File: config.mk
export PLATFORM = ihp-sg13g2
export DESIGN_NAME = regf_mem_bridge_flat
export DESIGN_NICKNAME = d
export VERILOG_FILES = /design/src/rtl/regf_mem_bridge_if.sv /design/src/rtl/regf_mem_bridge.sv /design/src/flat_wrapper.sv
export SDC_FILE = /design/constraint.sdc
export NUM_CORES = 1
export LEC_CHECK = 0
export ABC_AREA = 1
export BUFFER_PORTS_ARGS = -buffer_cell sg13g2_buf_2
export CAP_MARGIN = 25
export CELL_PAD_IN_SITES_DETAIL_PLACEMENT = 0
export CELL_PAD_IN_SITES_GLOBAL_PLACEMENT = 2
export CORE_ASPECT_RATIO = 1.2
export CORE_MARGIN = 18
export CORE_UTILIZATION = 33
export DETAILED_ROUTE_END_ITERATION = 8
export PLACE_DENSITY = 0.94
export SKIP_LAST_GASP = 1
export SLEW_MARGIN = 30
export SYNTH_ARGS = -nofsm -noshare
export SYNTH_HDL_FRONTEND = slang
export SYNTH_SLANG_ARGS = --single-unit
File: constraint.sdc
create_clock -name main_clk_i -period 1.4 [get_ports main_clk_i]
set_input_delay 0.21 -clock main_clk_i [delete_from_list [all_inputs] [get_ports main_clk_i]]
set_output_delay 0.21 -clock main_clk_i [all_outputs]
set_load 0.02 [all_outputs]
File: src/rtl/regf_mem_bridge_if.sv
// -----------------------------------------------------------------------------
// regf_mem_bridge_if
//
// Bundles the three channels around regf_mem_bridge: the valid/ready request
// channel, the valid/ready response channel and the single-cycle strobe
// channel to the register file.
// Signal suffixes (_i/_o) are named from the bridge's point of view.
//
// Modports:
//   slave  - the bridge itself (takes requests, drives the regf strobe)
//   master - the environment (requester, response consumer, regf instance)
//
// Parameters:
//   AWIDTH - word address width
//   DWIDTH - data width
// -----------------------------------------------------------------------------
interface regf_mem_bridge_if #(
  parameter int AWIDTH = 13,
  parameter int DWIDTH = 32
);

  // Request channel
  logic              req_valid_i;
  logic              req_ready_o;
  logic [AWIDTH-1:0] req_addr_i;
  logic              req_write_i;
  logic [DWIDTH-1:0] req_wdata_i;

  // Response channel
  logic              rsp_valid_o;
  logic              rsp_ready_i;
  logic [DWIDTH-1:0] rsp_rdata_o;
  logic              rsp_err_o;

  // Register-file strobe channel
  logic              mem_ena_o;
  logic [AWIDTH-1:0] mem_addr_o;
  logic              mem_wena_o;
  logic [DWIDTH-1:0] mem_wdata_o;
  logic [DWIDTH-1:0] mem_rdata_i;
  logic              mem_err_i;

  modport slave (
    input  req_valid_i,
    output req_ready_o,
    input  req_addr_i,
    input  req_write_i,
    input  req_wdata_i,
    output rsp_valid_o,
    input  rsp_ready_i,
    output rsp_rdata_o,
    output rsp_err_o,
    output mem_ena_o,
    output mem_addr_o,
    output mem_wena_o,
    output mem_wdata_o,
    input  mem_rdata_i,
    input  mem_err_i
  );

  modport master (
    output req_valid_i,
    input  req_ready_o,
    output req_addr_i,
    output req_write_i,
    output req_wdata_i,
    input  rsp_valid_o,
    output rsp_ready_i,
    input  rsp_rdata_o,
    input  rsp_err_o,
    input  mem_ena_o,
    input  mem_addr_o,
    input  mem_wena_o,
    input  mem_wdata_o,
    output mem_rdata_i,
    output mem_err_i
  );

endinterface

File: src/rtl/regf_mem_bridge.sv
// -----------------------------------------------------------------------------
// regf_mem_bridge
//
// Front-end for the mem_* port of a generated register file. It takes a
// valid/ready request and turns it into the regf single-cycle strobe. It then
// returns the result on a valid/ready response channel. Only one transaction
// is in flight at a time. The requester is back-pressured until the
// response has been consumed.
//
// Transaction flow: IDLE --accept--> ACCESS (one strobe cycle) --> RESP.
// A response handshake in RESP may accept the next request in the same
// cycle. This gives one transaction every two cycles.
//
// Ports:
//   main_clk_i    - clock
//   main_rst_an_i - asynchronous reset, active low
//   soft_rst_i    - synchronous flush, active high; drops the transaction in flight
//   busy_o        - high whenever a transaction is held (state not IDLE)
//   bus           - regf_mem_bridge_if.slave: request, response and regf strobe
//
// Parameters:
//   AWIDTH     - word address width (matches regf mem_addr_i)
//   DWIDTH     - data width (matches regf mem_wdata_i/mem_rdata_o)
//   ADDR_LIMIT - number of valid word addresses (address check only)
//
// Optional feature (compile-time macro REGF_MEM_BRIDGE_ADDR_CHECK_EN):
//   When defined, a held address >= ADDR_LIMIT is not forwarded to the
//   regf. No strobe is issued for it. The response returns err=1 and
//   rdata=0 with unchanged latency. When undefined, every address is
//   forwarded and no comparator exists.
// -----------------------------------------------------------------------------
module regf_mem_bridge #(
  parameter int AWIDTH     = 13,
  parameter int DWIDTH     = 32,
  parameter int ADDR_LIMIT = 2**AWIDTH
) (
  input  logic             main_clk_i,
  input  logic             main_rst_an_i,
  input  logic             soft_rst_i,
  output logic             busy_o,
  regf_mem_bridge_if.slave bus
);

  typedef enum logic [1:0] {
    ST_IDLE   = 2'd0,
    ST_ACCESS = 2'd1,
    ST_RESP   = 2'd2
  } state_e;

  state_e            state_q,     state_d;
  logic [AWIDTH-1:0] addr_q,      addr_d;
  logic              write_q,     write_d;
  logic [DWIDTH-1:0] wdata_q,     wdata_d;
  logic [DWIDTH-1:0] rsp_rdata_q, rsp_rdata_d;
  logic              rsp_err_q,   rsp_err_d;

  logic              req_ready_s;
  logic              req_fire_s;
  logic              addr_bad_s;
  logic              access_s;
  logic              cap_err_s;
  logic [DWIDTH-1:0] cap_rdata_s;

`ifdef REGF_MEM_BRIDGE_ADDR_CHECK_EN
  // One extra bit so that the default limit of 2**AWIDTH is representable.
  localparam logic [AWIDTH:0] ADDR_LIMIT_W = (AWIDTH+1)'(ADDR_LIMIT);

  assign addr_bad_s = ({1'b0, addr_q} >= ADDR_LIMIT_W);
`else
  // The limit is only meaningful with the address check built in.
  logic unused_addr_limit_s;

  assign unused_addr_limit_s = (ADDR_LIMIT > 32'sd0);
  assign addr_bad_s          = 1'b0;
`endif

  // A request may be taken when nothing is held, or when the held response
  // is being consumed in this very cycle. A flush blocks acceptance.
  assign req_ready_s = ~soft_rst_i &
                       ((state_q == ST_IDLE) |
                        ((state_q == ST_RESP) & bus.rsp_ready_i));
  assign req_fire_s  = req_ready_s & bus.req_valid_i;

  // The strobe is gated combinationally by a flush and by a rejected address.
  // An async reset forces state_q to IDLE, so no strobe is glitched out.
  assign access_s = (state_q == ST_ACCESS) & ~soft_rst_i & ~addr_bad_s;

  // Values sampled from the regf in the strobe cycle. Writes and errors
  // return zero data.
  assign cap_err_s   = bus.mem_err_i | addr_bad_s;
  assign cap_rdata_s = (write_q | cap_err_s) ? {DWIDTH{1'b0}} : bus.mem_rdata_i;

  // Next-state, holding-register and response-register logic
  always_comb begin
    state_d     = state_q;
    addr_d      = addr_q;
    write_d     = write_q;
    wdata_d     = wdata_q;
    rsp_rdata_d = rsp_rdata_q;
    rsp_err_d   = rsp_err_q;

    if (soft_rst_i) begin
      state_d     = ST_IDLE;
      addr_d      = {AWIDTH{1'b0}};
      write_d     = 1'b0;
      wdata_d     = {DWIDTH{1'b0}};
      rsp_rdata_d = {DWIDTH{1'b0}};
      rsp_err_d   = 1'b0;
    end else begin
      if (req_fire_s) begin
        addr_d  = bus.req_addr_i;
        write_d = bus.req_write_i;
        wdata_d = bus.req_wdata_i;
      end else begin
        addr_d  = addr_q;
        write_d = write_q;
        wdata_d = wdata_q;
      end

      case (state_q)
        ST_IDLE: begin
          if (req_fire_s) begin
            state_d = ST_ACCESS;
          end else begin
            state_d = ST_IDLE;
          end
        end

        ST_ACCESS: begin
          rsp_err_d   = cap_err_s;
          rsp_rdata_d = cap_rdata_s;
          state_d     = ST_RESP;
        end

        ST_RESP: begin
          // The response stays valid and stable until it is consumed.
          if (bus.rsp_ready_i) begin
            if (req_fire_s) begin
              state_d = ST_ACCESS;
            end else begin
              state_d = ST_IDLE;
            end
          end else begin
            state_d = ST_RESP;
          end
        end

        default: begin
          state_d = ST_IDLE;
        end
      endcase
    end
  end

  // State, holding and response registers
  always_ff @(posedge main_clk_i or negedge main_rst_an_i) begin
    if (!main_rst_an_i) begin
      state_q     <= ST_IDLE;
      addr_q      <= {AWIDTH{1'b0}};
      write_q     <= 1'b0;
      wdata_q     <= {DWIDTH{1'b0}};
      rsp_rdata_q <= {DWIDTH{1'b0}};
      rsp_err_q   <= 1'b0;
    end else begin
      state_q     <= state_d;
      addr_q      <= addr_d;
      write_q     <= write_d;
      wdata_q     <= wdata_d;
      rsp_rdata_q <= rsp_rdata_d;
      rsp_err_q   <= rsp_err_d;
    end
  end

  assign bus.req_ready_o = req_ready_s;
  assign bus.rsp_valid_o = (state_q == ST_RESP);
  assign bus.rsp_rdata_o = rsp_rdata_q;
  assign bus.rsp_err_o   = rsp_err_q;

  // Every strobe-channel output is zero outside an active strobe cycle.
  assign bus.mem_ena_o   = access_s;
  assign bus.mem_wena_o  = access_s & write_q;
  assign bus.mem_addr_o  = access_s ? addr_q  : {AWIDTH{1'b0}};
  assign bus.mem_wdata_o = access_s ? wdata_q : {DWIDTH{1'b0}};

  assign busy_o = (state_q != ST_IDLE);

endmodule
File: src/flat_wrapper.sv
// flat-port wrapper written by rule: the top's interface ports become plain ports
module regf_mem_bridge_flat 
#(
  parameter int AWIDTH     = 13,
  parameter int DWIDTH     = 32,
  parameter int ADDR_LIMIT = 2**AWIDTH
)
  (main_clk_i, main_rst_an_i, soft_rst_i, busy_o, bus_req_valid_i, bus_req_ready_o, bus_req_addr_i, bus_req_write_i, bus_req_wdata_i, bus_rsp_valid_o, bus_rsp_ready_i, bus_rsp_rdata_o, bus_rsp_err_o, bus_mem_ena_o, bus_mem_addr_o, bus_mem_wena_o, bus_mem_wdata_o, bus_mem_rdata_i, bus_mem_err_i);
  regf_mem_bridge_if #(.AWIDTH(AWIDTH), .DWIDTH(DWIDTH)) bus_i ();
  input  logic main_clk_i;
  input  logic main_rst_an_i;
  input  logic soft_rst_i;
  output logic busy_o;
  input wire logic [$bits(bus_i.req_valid_i)-1:0] bus_req_valid_i;
  output wire logic [$bits(bus_i.req_ready_o)-1:0] bus_req_ready_o;
  input wire logic [$bits(bus_i.req_addr_i)-1:0] bus_req_addr_i;
  input wire logic [$bits(bus_i.req_write_i)-1:0] bus_req_write_i;
  input wire logic [$bits(bus_i.req_wdata_i)-1:0] bus_req_wdata_i;
  output wire logic [$bits(bus_i.rsp_valid_o)-1:0] bus_rsp_valid_o;
  input wire logic [$bits(bus_i.rsp_ready_i)-1:0] bus_rsp_ready_i;
  output wire logic [$bits(bus_i.rsp_rdata_o)-1:0] bus_rsp_rdata_o;
  output wire logic [$bits(bus_i.rsp_err_o)-1:0] bus_rsp_err_o;
  output wire logic [$bits(bus_i.mem_ena_o)-1:0] bus_mem_ena_o;
  output wire logic [$bits(bus_i.mem_addr_o)-1:0] bus_mem_addr_o;
  output wire logic [$bits(bus_i.mem_wena_o)-1:0] bus_mem_wena_o;
  output wire logic [$bits(bus_i.mem_wdata_o)-1:0] bus_mem_wdata_o;
  input wire logic [$bits(bus_i.mem_rdata_i)-1:0] bus_mem_rdata_i;
  input wire logic [$bits(bus_i.mem_err_i)-1:0] bus_mem_err_i;
  assign bus_i.req_valid_i = bus_req_valid_i;
  assign bus_req_ready_o = bus_i.req_ready_o;
  assign bus_i.req_addr_i = bus_req_addr_i;
  assign bus_i.req_write_i = bus_req_write_i;
  assign bus_i.req_wdata_i = bus_req_wdata_i;
  assign bus_rsp_valid_o = bus_i.rsp_valid_o;
  assign bus_i.rsp_ready_i = bus_rsp_ready_i;
  assign bus_rsp_rdata_o = bus_i.rsp_rdata_o;
  assign bus_rsp_err_o = bus_i.rsp_err_o;
  assign bus_mem_ena_o = bus_i.mem_ena_o;
  assign bus_mem_addr_o = bus_i.mem_addr_o;
  assign bus_mem_wena_o = bus_i.mem_wena_o;
  assign bus_mem_wdata_o = bus_i.mem_wdata_o;
  assign bus_i.mem_rdata_i = bus_mem_rdata_i;
  assign bus_i.mem_err_i = bus_mem_err_i;
  regf_mem_bridge #(.AWIDTH(AWIDTH), .DWIDTH(DWIDTH), .ADDR_LIMIT(ADDR_LIMIT)) u_core (.main_clk_i(main_clk_i), .main_rst_an_i(main_rst_an_i), .soft_rst_i(soft_rst_i), .busy_o(busy_o), .bus(bus_i));
endmodule
==> impl_metrics.py, run 1 <==
metrics = {
    "outcome": {
        "outcome": "finished, violations left",
        "violations": "fanout limit",
    },
    "setup_path": {
        "crit_type": "reg -> out",
        "start_kind": "flip-flop",
        "critical-path-max-stage-delay_ns": 0.19,
        "crit_top_cell": "buf_1",
        "critical_path.cell_chain": "inv_4 -> nand2_2 -> nor2_2 -> buf_1 -> buf_1 -> buf_2",
        "worstPathMaxFanout": 8,
        "worstPathArrival_ns": 1.10,
        "endpoint_kind": "output pin",
        "cpMaxStageDelayCell": "dfrbpq_1",
        "required_ns": 1.19,
    },
    "timing": {
        "finalMaxSlewViolations": 0,
        "setup_viol": 0,
        "rsz0062_at_grt": "false",
        "period_share_pct": 93.87,
        "clock_skew_ns": 0.002502,
        "finalHoldViolations": 0,
        "fin_tns_setup_ns": 0,
        "relSlewSlack_pct": 90.46,
        "fmax_ghz": 0.7610,
        "worstMarginPinSlew_ns": 0.2391,
        "drv_fanout": 1,
        "period_minus_slack_ns": 1.314,
    },
    "power": {
        "ir_worst_vdd_mv": 38.01,
        "power_density_nw_per_um2": 671.8,
        "leakage_nw": 754.5,
    },
    "routing": {
        "viasPerCell": 5.096,
        "dr.pass1.iters": 4,
        "drt_wl_total_mm": 16.51,
        "wl_per_cell_um": 25.64,
        "drc": 0,
        "ant_nets": 0,
        "drt_first_iter_violations": 127,
        "num_vias": 3282,
    },
    "floorplan": {
        "die_area_um2": 32790,
        "die_w_um": 168.3,
        "num_rows": 41,
        "core_region_area_um2": 20460,
        "n_tap_cell": 0,
        "dieHeight_um": 194.8,
        "ios": 167,
        "start_util_pct": 33.90,
    },
    "yosys": {
        "yosys.area.top_type": "dfrbpq_1",
        "ys_top_cells_by_area": "dfrbpq_1 57%, nand3_1 10%, nand2_1 9.9%",
        "synth_most_common_cell": "nand2_1",
        "syn-cell-area_um2": 6935,
        "synth_seq_cells": 81,
        "syn_nets": 494,
        "synthFlopType": "dfrbpq_1",
        "synth.avg_cell_area_um2": 16.91,
        "synth_warnings": 1,
        "synth_cell_types": 19,
        "synth_top_area_share_pct": 57.22,
        "synth_cells": 410,
        "yosys-top-cells-count": "95 x nand2_1, 81 x dfrbpq_1, 79 x nand3_1",
        "yosysSeqAreaShare_pct": 57.22,
    },
    "cts": {
        "clockRootBuffer": "buf_8",
        "cts_buffer_depth": 2,
        "cts_sinks": 81,
        "cts_hold_buf": 0,
        "numCtsBuffers": 17,
        "cts_tree": "built",
        "insertion_delay_ns": 0.29,
        "htree_levels": 4,
        "clk_pin_slew_ns": 0.03,
    },
    "placed_design": {
        "io_buffers": 166,
        "place_inst": 611,
        "place_congestion": 0.5344,
        "dp_hpwl_mm": 13.43,
    },
    "layout": {
        "layout-drive-gt1-share_pct": 36.49,
        "final_cells": 644,
        "antennaDiodeCount": 0,
        "area_delta_synth_final_pct": 35.43,
        "final_nets": 715,
    },
    "global_route": {
        "grt_overflow": 0,
        "grt_usage_pct": 6.842,
        "grt_pass1_wl_mm": 25.39,
        "grt_start_max_net_pins": 17,
        "antenna_found_initial": 0,
        "grt_pass1_vias": 3683,
    },
    "hold_path": {
        "hold_path_class": "in -> reg",
    },
    "job": {
        "cap_violations": 0,
    },
}
## placed cells by master (no fill, tap or decap), drive strengths merged
cell type,instances
nand2b,1
nor2,4
inv,54
nand3,79
nand2,96
buf,248
nor2b,46
o21ai,34
dfrbpq,81
and2,1
## power breakdown
part / internal (mW) / switching (mW)
clock network: 1.74 / 0.783
logic: 0.220 / 0.234
registers: 3.29 / 0.0420
total: 5.25 / 1.06
## through the flow
step                hold WS, ns  util, %  setup WS [ns]  cell area [um2]  power [mW]
floorplan                0.2705        -         0.4107             6935       3.604
global route            0.06731    45.91      0.0005227             9391       6.502
global placement         0.2812    41.54         0.1534             8499       3.798
CTS                     0.06543    45.77        0.01608             9362       6.352
finish                  0.08407    45.91        0.08589             9391       6.309
detailed placement       0.2843    41.61         0.1476             8513       3.811
## final timing paths
path	from	endpoint	slack, ns	cells past startpoint
worst max-delay path	u_core.state_q[1]$_DFF_PN0_	bus_mem_ena_o	0.09	6
worst min-delay path	bus_req_wdata_i[22]	u_core.wdata_q[22]$_DFFE_PN0P_	0.08	3
worst max register to register	u_core.state_q[1]$_DFF_PN0_	u_core.bus.rsp_rdata_o[17]$_DFFE_PN0P_	0.16	9
worst min register to register	u_core.wdata_q[11]$_DFFE_PN0P_	u_core.wdata_q[11]$_DFFE_PN0P_	0.29	2
max in group asynchronous	main_rst_an_i	u_core.addr_q[3]$_DFFE_PN0P_	0.83	3
min in group asynchronous	main_rst_an_i	u_core.bus.rsp_rdata_o[21]$_DFFE_PN0P_	0.18	1
## per-layer routing
layer | wire length [um] | global-route usage [%]
Metal2 | 8535 | 16.21
Metal3 | 7899 | 11.62
Metal4 | 80 | 0
Metal5 | 0 | 0
## registers in the layout (all words and copies together), names as in the netlist
register                cells
u_core.bus.rsp_err_o        1
u_core.wdata_q             32
u_core.addr_q              13
u_core.write_q              1
u_core.bus.rsp_rdata_o     32
u_core.state_q              2
## final cells by class
class | instances | area [um2]
Inverter | 39 | 223.2
Timing Repair Buffer | 231 | 2061
Sequential cell | 81 | 3970
Clock buffer | 17 | 749.3
Multi-Input combinational cell | 261 | 2306
Clock inverter | 15 | 81.65
Fill cell | 1227 | 11070
## cell families (layout without fill, tap and decap cells)
kind of cell	after synthesis	count (layout)	synth area share, %
simple gates	227	227	28.81
flops	81	81	57.22
buf+inv	68	302	9.524
compound gates	34	34	4.448
## what timing repair did
action,CTS,global route
pin swaps,1,1
resized for setup,3,6
endpoints found under the setup margin,31,29
setup buffers,1,0
## critical path, delay by kind of cell, from the launching register on
family / cells / cell delay, ns
buffers and inverters: 4 / 0.48
flip-flops: 1 / 0.19
AND/OR/NAND/NOR: 2 / 0.14
Note: power is estimated with default switching activity, not from simulation.
==> run 2, diff against run 1 <==
==> constraint.sdc (replaced) <==
create_clock -name main_clk_i -period 1.4 [get_ports main_clk_i]
set_input_delay 0.14 -clock main_clk_i [delete_from_list [all_inputs] [get_ports main_clk_i]]
set_output_delay 0.14 -clock main_clk_i [all_outputs]
set_load 0.02 [all_outputs]
==> run 2 against run 1 <==
Against the previous run: the flow still finishes with violations (fanout limit); setup slack improved by 0.058 ns; total power rose by 1.3%; non-clock buffer count grew 44; cell count rose by 6.8%; register-to-register slack better by 0.05 ns; count of clock-buffer cells in the layout did not move; critical path type unchanged; highest routed layer unchanged.
==> impl_metrics.py, run 2 (synthesis results as in run 1) <==
metrics = {
    "outcome": {
        "outcome": "finished, violations left",
        "violations": "fanout limit",
    },
    "global_route": {
        "grt_pass1_wl_mm": 26.38,
        "grt_usage_pct": 7.142,
        "use_metal4_pct": 0,
        "grt_util_metal3_pct": 12.20,
        "grt_start_max_net_pins": 17,
        "busiest_layer": "Metal2",
        "grt_overflow": 0,
        "grt_use_metal2_pct": 16.82,
        "grt_pass1_vias": 3782,
        "antenna_found_initial": 0,
    },
    "timing": {
        "clock_skew_ns": 0.02081,
        "period_share_pct": 89.69,
        "relSlewSlack_pct": 83.67,
        "setup_slack_ns": 0.1444,
        "worstMarginPinSlew_ns": 0.4094,
        "drv_fanout": 1,
        "rsz0062_at_grt": "false",
        "period_minus_slack_ns": 1.256,
        "fmax_ghz": 0.7964,
        "finalMaxSlewViolations": 0,
        "setup_viol": 0,
        "finalHoldViolations": 0,
        "worst_hold_slack_ns": 0.01960,
        "fin_tns_setup_ns": 0,
    },
    "routing": {
        "dr.pass1.iters": 4,
        "viasPerCell": 5.112,
        "wl_metal2_mm": 9.108,
        "wl_per_cell_um": 25.36,
        "num_vias": 3517,
        "ant_nets": 0,
        "drt_wl_total_mm": 17.45,
        "wl_metal4_um": 123,
        "drt_first_iter_violations": 147,
        "route.metal3.wl_mm": 8.217,
        "drc": 0,
    },
    "placed_design": {
        "place_inst": 611,
        "pre_cts_ws_ns": 0.1842,
        "dp_hpwl_mm": 13.74,
        "io_buffers": 166,
        "place_congestion": 0.5249,
    },
    "power": {
        "leakage_nw": 723.1,
        "ir_worst_vdd_mv": 6.278,
        "power_density_nw_per_um2": 632.1,
        "p_total_mw": 6.391,
    },
    "setup_path": {
        "reg2reg_from": "u_core.state_q[1]$_DFF_PN0_",
        "worstPathArrival_ns": 1.12,
        "start_kind": "flip-flop",
        "worstPathMaxFanout": 8,
        "crit_type": "reg -> out",
        "cp-startpoint": "u_core.state_q[1]$_DFF_PN0_",
        "required_ns": 1.26,
        "endpoint_kind": "output pin",
    },
    "cts": {
        "cts_tree": "built",
        "numCtsBuffers": 17,
        "cts_buffer_depth": 2,
        "cts_sinks": 81,
        "clk_pin_slew_ns": 0.03,
        "insertion_delay_ns": 0.31,
        "htree_levels": 4,
        "clockRootBuffer": "buf_8",
    },
    "floorplan": {
        "start_util_pct": 33.90,
        "ios": 167,
        "n_tap_cell": 0,
        "die_area_um2": 32790,
        "num_rows": 41,
        "dieHeight_um": 194.8,
        "core_region_area_um2": 20460,
        "die_w_um": 168.3,
    },
    "layout": {
        "layout_commonest_cell": "buf_2",
        "final_cells": 688,
        "area_delta_synth_final_pct": 45.81,
        "final_nets": 759,
        "layout-drive-gt1-share_pct": 33.58,
        "most-common-layout-cells": "173 x buf_2, 95 x nand2_1, 80 x dfrbpq_1, 79 x nand3_1, 53 x buf_1",
        "antennaDiodeCount": 0,
    },
    "job": {
        "cap_violations": 0,
    },
    "hold_path": {
        "hold_path_class": "in -> reg",
        "min_from": "bus_mem_rdata_i[31]",
    },
}
run 2: worst paths after layout:
check	cells past startpoint	to	slack, ns
worst max-delay path	8	bus_mem_wdata_o[12]	0.14
worst min-delay path	3	u_core.bus.rsp_rdata_o[31]$_DFFE_PN0P_	0.02
worst max register to register	8	u_core.bus.rsp_rdata_o[13]$_DFFE_PN0P_	0.21
worst min register to register	2	u_core.wdata_q[1]$_DFFE_PN0P_	0.29
max in group asynchronous	3	u_core.wdata_q[8]$_DFFE_PN0P_	0.89
min in group asynchronous	2	u_core.bus.rsp_rdata_o[5]$_DFFE_PN0P_	0.20
run 2: metrics by stage:
step	cell area [um2]	util (%)
floorplan	6935	-
global placement	8544	41.77
detailed placement	8544	41.77
CTS	9660	47.22
global route	10110	49.43
finish	10110	49.43
run 2: timing repair:
action	4_1_cts	5_1_grt
hold endpoints to repair	17	27
endpoints found under the setup margin	23	22
gates resized for setup	0	5
pin swaps	1	0
setup buffers	1	0
hold buffers	17	27
run 2: metal layers:
| layer | vias up | share of wire (%) |
|---|---|---|
| Metal5 | - | 0 |
| Metal4 | 0 | 0.70 |
| Metal3 | 31 | 47 |
| Metal2 | 1570 | 52 |
| Metal1 | 1916 | - |
run 2: area by class of cell:
cell class | count | area (um2)
clock inverter | 15 | 81.65
timing repair buffer | 275 | 2781
sequential | 81 | 3970
fill | 1198 | 10350
inverter | 39 | 223.2
clock buffer | 17 | 749.3
multi-input combinational | 261 | 2306
run 2: where the power goes:
group	switching [mW]	internal [mW]	total [mW]
registers	0.0434	3.29	3.33
clock network	0.778	1.74	2.52
logic	0.246	0.290	0.537
run 2: worst max-delay path, stage by stage (launching register included):
cell and delay (ns):
dfrbpq_1 0.20, inv_4 0.04, nand2_2 0.05, nor2_2 0.09, inv_4 0.06, buf_4 0.10, buf_2 0.12, nor2b_2 0.06
buf_2 0.11
==> run 3, diff against run 2 <==
--- a/config.mk
+++ b/config.mk
@@ -8,13 +8,11 @@
 export ABC_AREA = 1
 export BUFFER_PORTS_ARGS = -buffer_cell sg13g2_buf_2
 export CAP_MARGIN = 25
-export CELL_PAD_IN_SITES_DETAIL_PLACEMENT = 0
-export CELL_PAD_IN_SITES_GLOBAL_PLACEMENT = 2
 export CORE_ASPECT_RATIO = 1.2
 export CORE_MARGIN = 18
-export CORE_UTILIZATION = 33
+export CORE_UTILIZATION = 54
 export DETAILED_ROUTE_END_ITERATION = 8
-export PLACE_DENSITY = 0.94
+export PLACE_DENSITY = 0.95
 export SKIP_LAST_GASP = 1
 export SLEW_MARGIN = 30
 export SYNTH_ARGS = -nofsm -noshare
==> run 3 against run 2 <==
Against the previous run: the run still ends with fanout limit unresolved; final area increased by 0.50%; total power shrank 15%; critical path depth stayed put; largest cell class unchanged.
==> impl_metrics.py, run 3 (synthesis results as in run 1) <==
metrics = {
    "layout": {
        "design_area_um2": 10160,
        "area_delta_synth_final_pct": 46.55,
        "final_nets": 784,
        "layout-drive-gt1-share_pct": 32.40,
        "layout_commonest_cell": "buf_2",
        "antennaDiodeCount": 0,
        "final_util_pct": 81.41,
        "most-common-layout-cells": "173 x buf_2, 95 x nand2_1, 80 x dfrbpq_1, 79 x nand3_1, 73 x dlygate4sd3_1",
    },
    "setup_path": {
        "required_ns": 1.26,
        "crit_type": "reg -> out",
        "worstPathArrival_ns": 1.17,
        "endpoint_kind": "output pin",
        "start_kind": "flip-flop",
        "worstPathMaxFanout": 8,
    },
    "routing": {
        "wl_metal4_mm": 1.277,
        "drt_first_iter_violations": 328,
        "viasPerCell": 5.656,
        "ant_nets": 0,
        "drc": 0,
        "wl_metal2_mm": 10.66,
        "wl_per_cell_um": 27.59,
        "dr.pass1.iters": 5,
        "num_vias": 4033,
        "route.metal3.wl_mm": 7.724,
        "drt_wl_total_mm": 19.67,
    },
    "global_route": {
        "grt_pass1_vias": 3913,
        "antenna_found_initial": 0,
        "grt_start_max_net_pins": 17,
        "grt_usage_pct": 12.01,
        "grt_overflow": 0,
        "grt_pass1_wl_mm": 29.71,
    },
    "floorplan": {
        "start_util_pct": 55.55,
        "ios": 167,
        "dieHeight_um": 160.1,
        "die_w_um": 139.5,
        "die_area_um2": 22330,
        "core_region_area_um2": 12480,
        "n_tap_cell": 0,
        "num_rows": 32,
    },
    "cts": {
        "cts_buffer_depth": 2,
        "cts_sinks": 81,
        "insertion_delay_ns": 0.33,
        "clockRootBuffer": "buf_4",
        "cts_tree": "built",
        "htree_levels": 4,
        "clk_pin_slew_ns": 0.03,
        "numCtsBuffers": 17,
    },
    "power": {
        "leakage_nw": 246.3,
        "ir_worst_vdd_mv": 9.016,
        "power_density_nw_per_um2": 534.9,
    },
    "placed_design": {
        "place_congestion": 0.5593,
        "dp_hpwl_mm": 13.15,
        "io_buffers": 166,
        "postPlaceCellArea_um2": 8471,
        "pre_cts_ws_ns": 0.2050,
    },
    "timing": {
        "drv_fanout": 1,
        "setup_slack_ns": 0.09472,
        "period_share_pct": 93.23,
        "worstMarginPinSlew_ns": 0.2613,
        "relSlewSlack_pct": 89.58,
        "fin_tns_setup_ns": 0,
        "rsz0062_at_grt": "true",
        "period_minus_slack_ns": 1.305,
        "setup_viol": 0,
        "worst_hold_slack_ns": 0.02561,
        "finalHoldViolations": 0,
        "finalMaxSlewViolations": 0,
        "clock_skew_ns": 0.007379,
        "fmax_ghz": 0.7661,
    },
    "job": {
        "cap_violations": 0,
    },
    "outcome": {
        "violations": "fanout limit",
        "outcome": "finished, violations left",
    },
    "hold_path": {
        "hold_path_class": "in -> reg",
    },
}
[run 3: critical path, cell delays in order, from the launching register on]
cell and delay [ns]:
dfrbpq_1 0.20, inv_4 0.04, nand2_2 0.05, nor2_2 0.09, inv_4 0.07, buf_4 0.11
buf_4 0.11, nor2b_2 0.06, buf_2 0.11
[run 3: stage by stage]
step                power (mW)  std cells
global route             5.597        713
global placement         3.786        607
CTS                      5.436        713
detailed placement       3.806        607
floorplan                3.604        410
finish                   5.436        713
[run 3: timing repair]
| action | 4_1_cts | 5_1_grt |
|---|---|---|
| pin swaps | 1 | 1 |
| resized for setup | 1 | 4 |
| endpoints found under the hold margin | 73 | 0 |
| endpoints found under the setup margin | 42 | 33 |
| setup buffers | 1 | 0 |
| cloned | 0 | 0 |
| hold buffers | 73 | 0 |
[run 3: layer usage]
metal / global-route usage (%) / part of all wire [%] / vias to the layer above
Metal1: - / - / 1969
Metal2: 33.73 / 54 / 1855
Metal3: 15.73 / 39 / 205
Metal4: 0.9117 / 6.5 / 4
Metal5: 0 / 0.051 / -
[run 3: path summary, 6_finish.rpt]
check,slack (ns),start,end,depth (start not counted)
max,0.09,u_core.state_q[1]$_DFF_PN0_,bus_mem_wdata_o[26],8
min,0.03,bus_req_wdata_i[5],u_core.wdata_q[5]$_DFFE_PN0P_,3
max reg2reg,0.13,u_core.state_q[1]$_DFF_PN0_,u_core.bus.rsp_rdata_o[25]$_DFFE_PN0P_,8
min reg2reg,0.30,u_core.addr_q[0]$_DFFE_PN0P_,u_core.addr_q[0]$_DFFE_PN0P_,2
max in group asynchronous,0.87,main_rst_an_i,u_core.addr_q[3]$_DFFE_PN0P_,3
min in group asynchronous,0.06,main_rst_an_i,u_core.bus.rsp_rdata_o[22]$_DFFE_PN0P_,1
[run 3: final cells by class]
cell class / count / area, um2
Clock inverter: 15 / 81.65
Sequential cell: 81 / 3970
Clock buffer: 17 / 391.9
Timing Repair Buffer: 300 / 3190
Fill cell: 423 / 2321
Inverter: 39 / 223.2
Multi-Input combinational cell: 261 / 2306
[run 3: power breakdown]
group,internal (mW),switching [mW],total (mW)
sequential,3.28,0.0482,3.33
clock,0.893,0.620,1.51
combinational,0.323,0.268,0.590
total,4.50,0.936,5.44
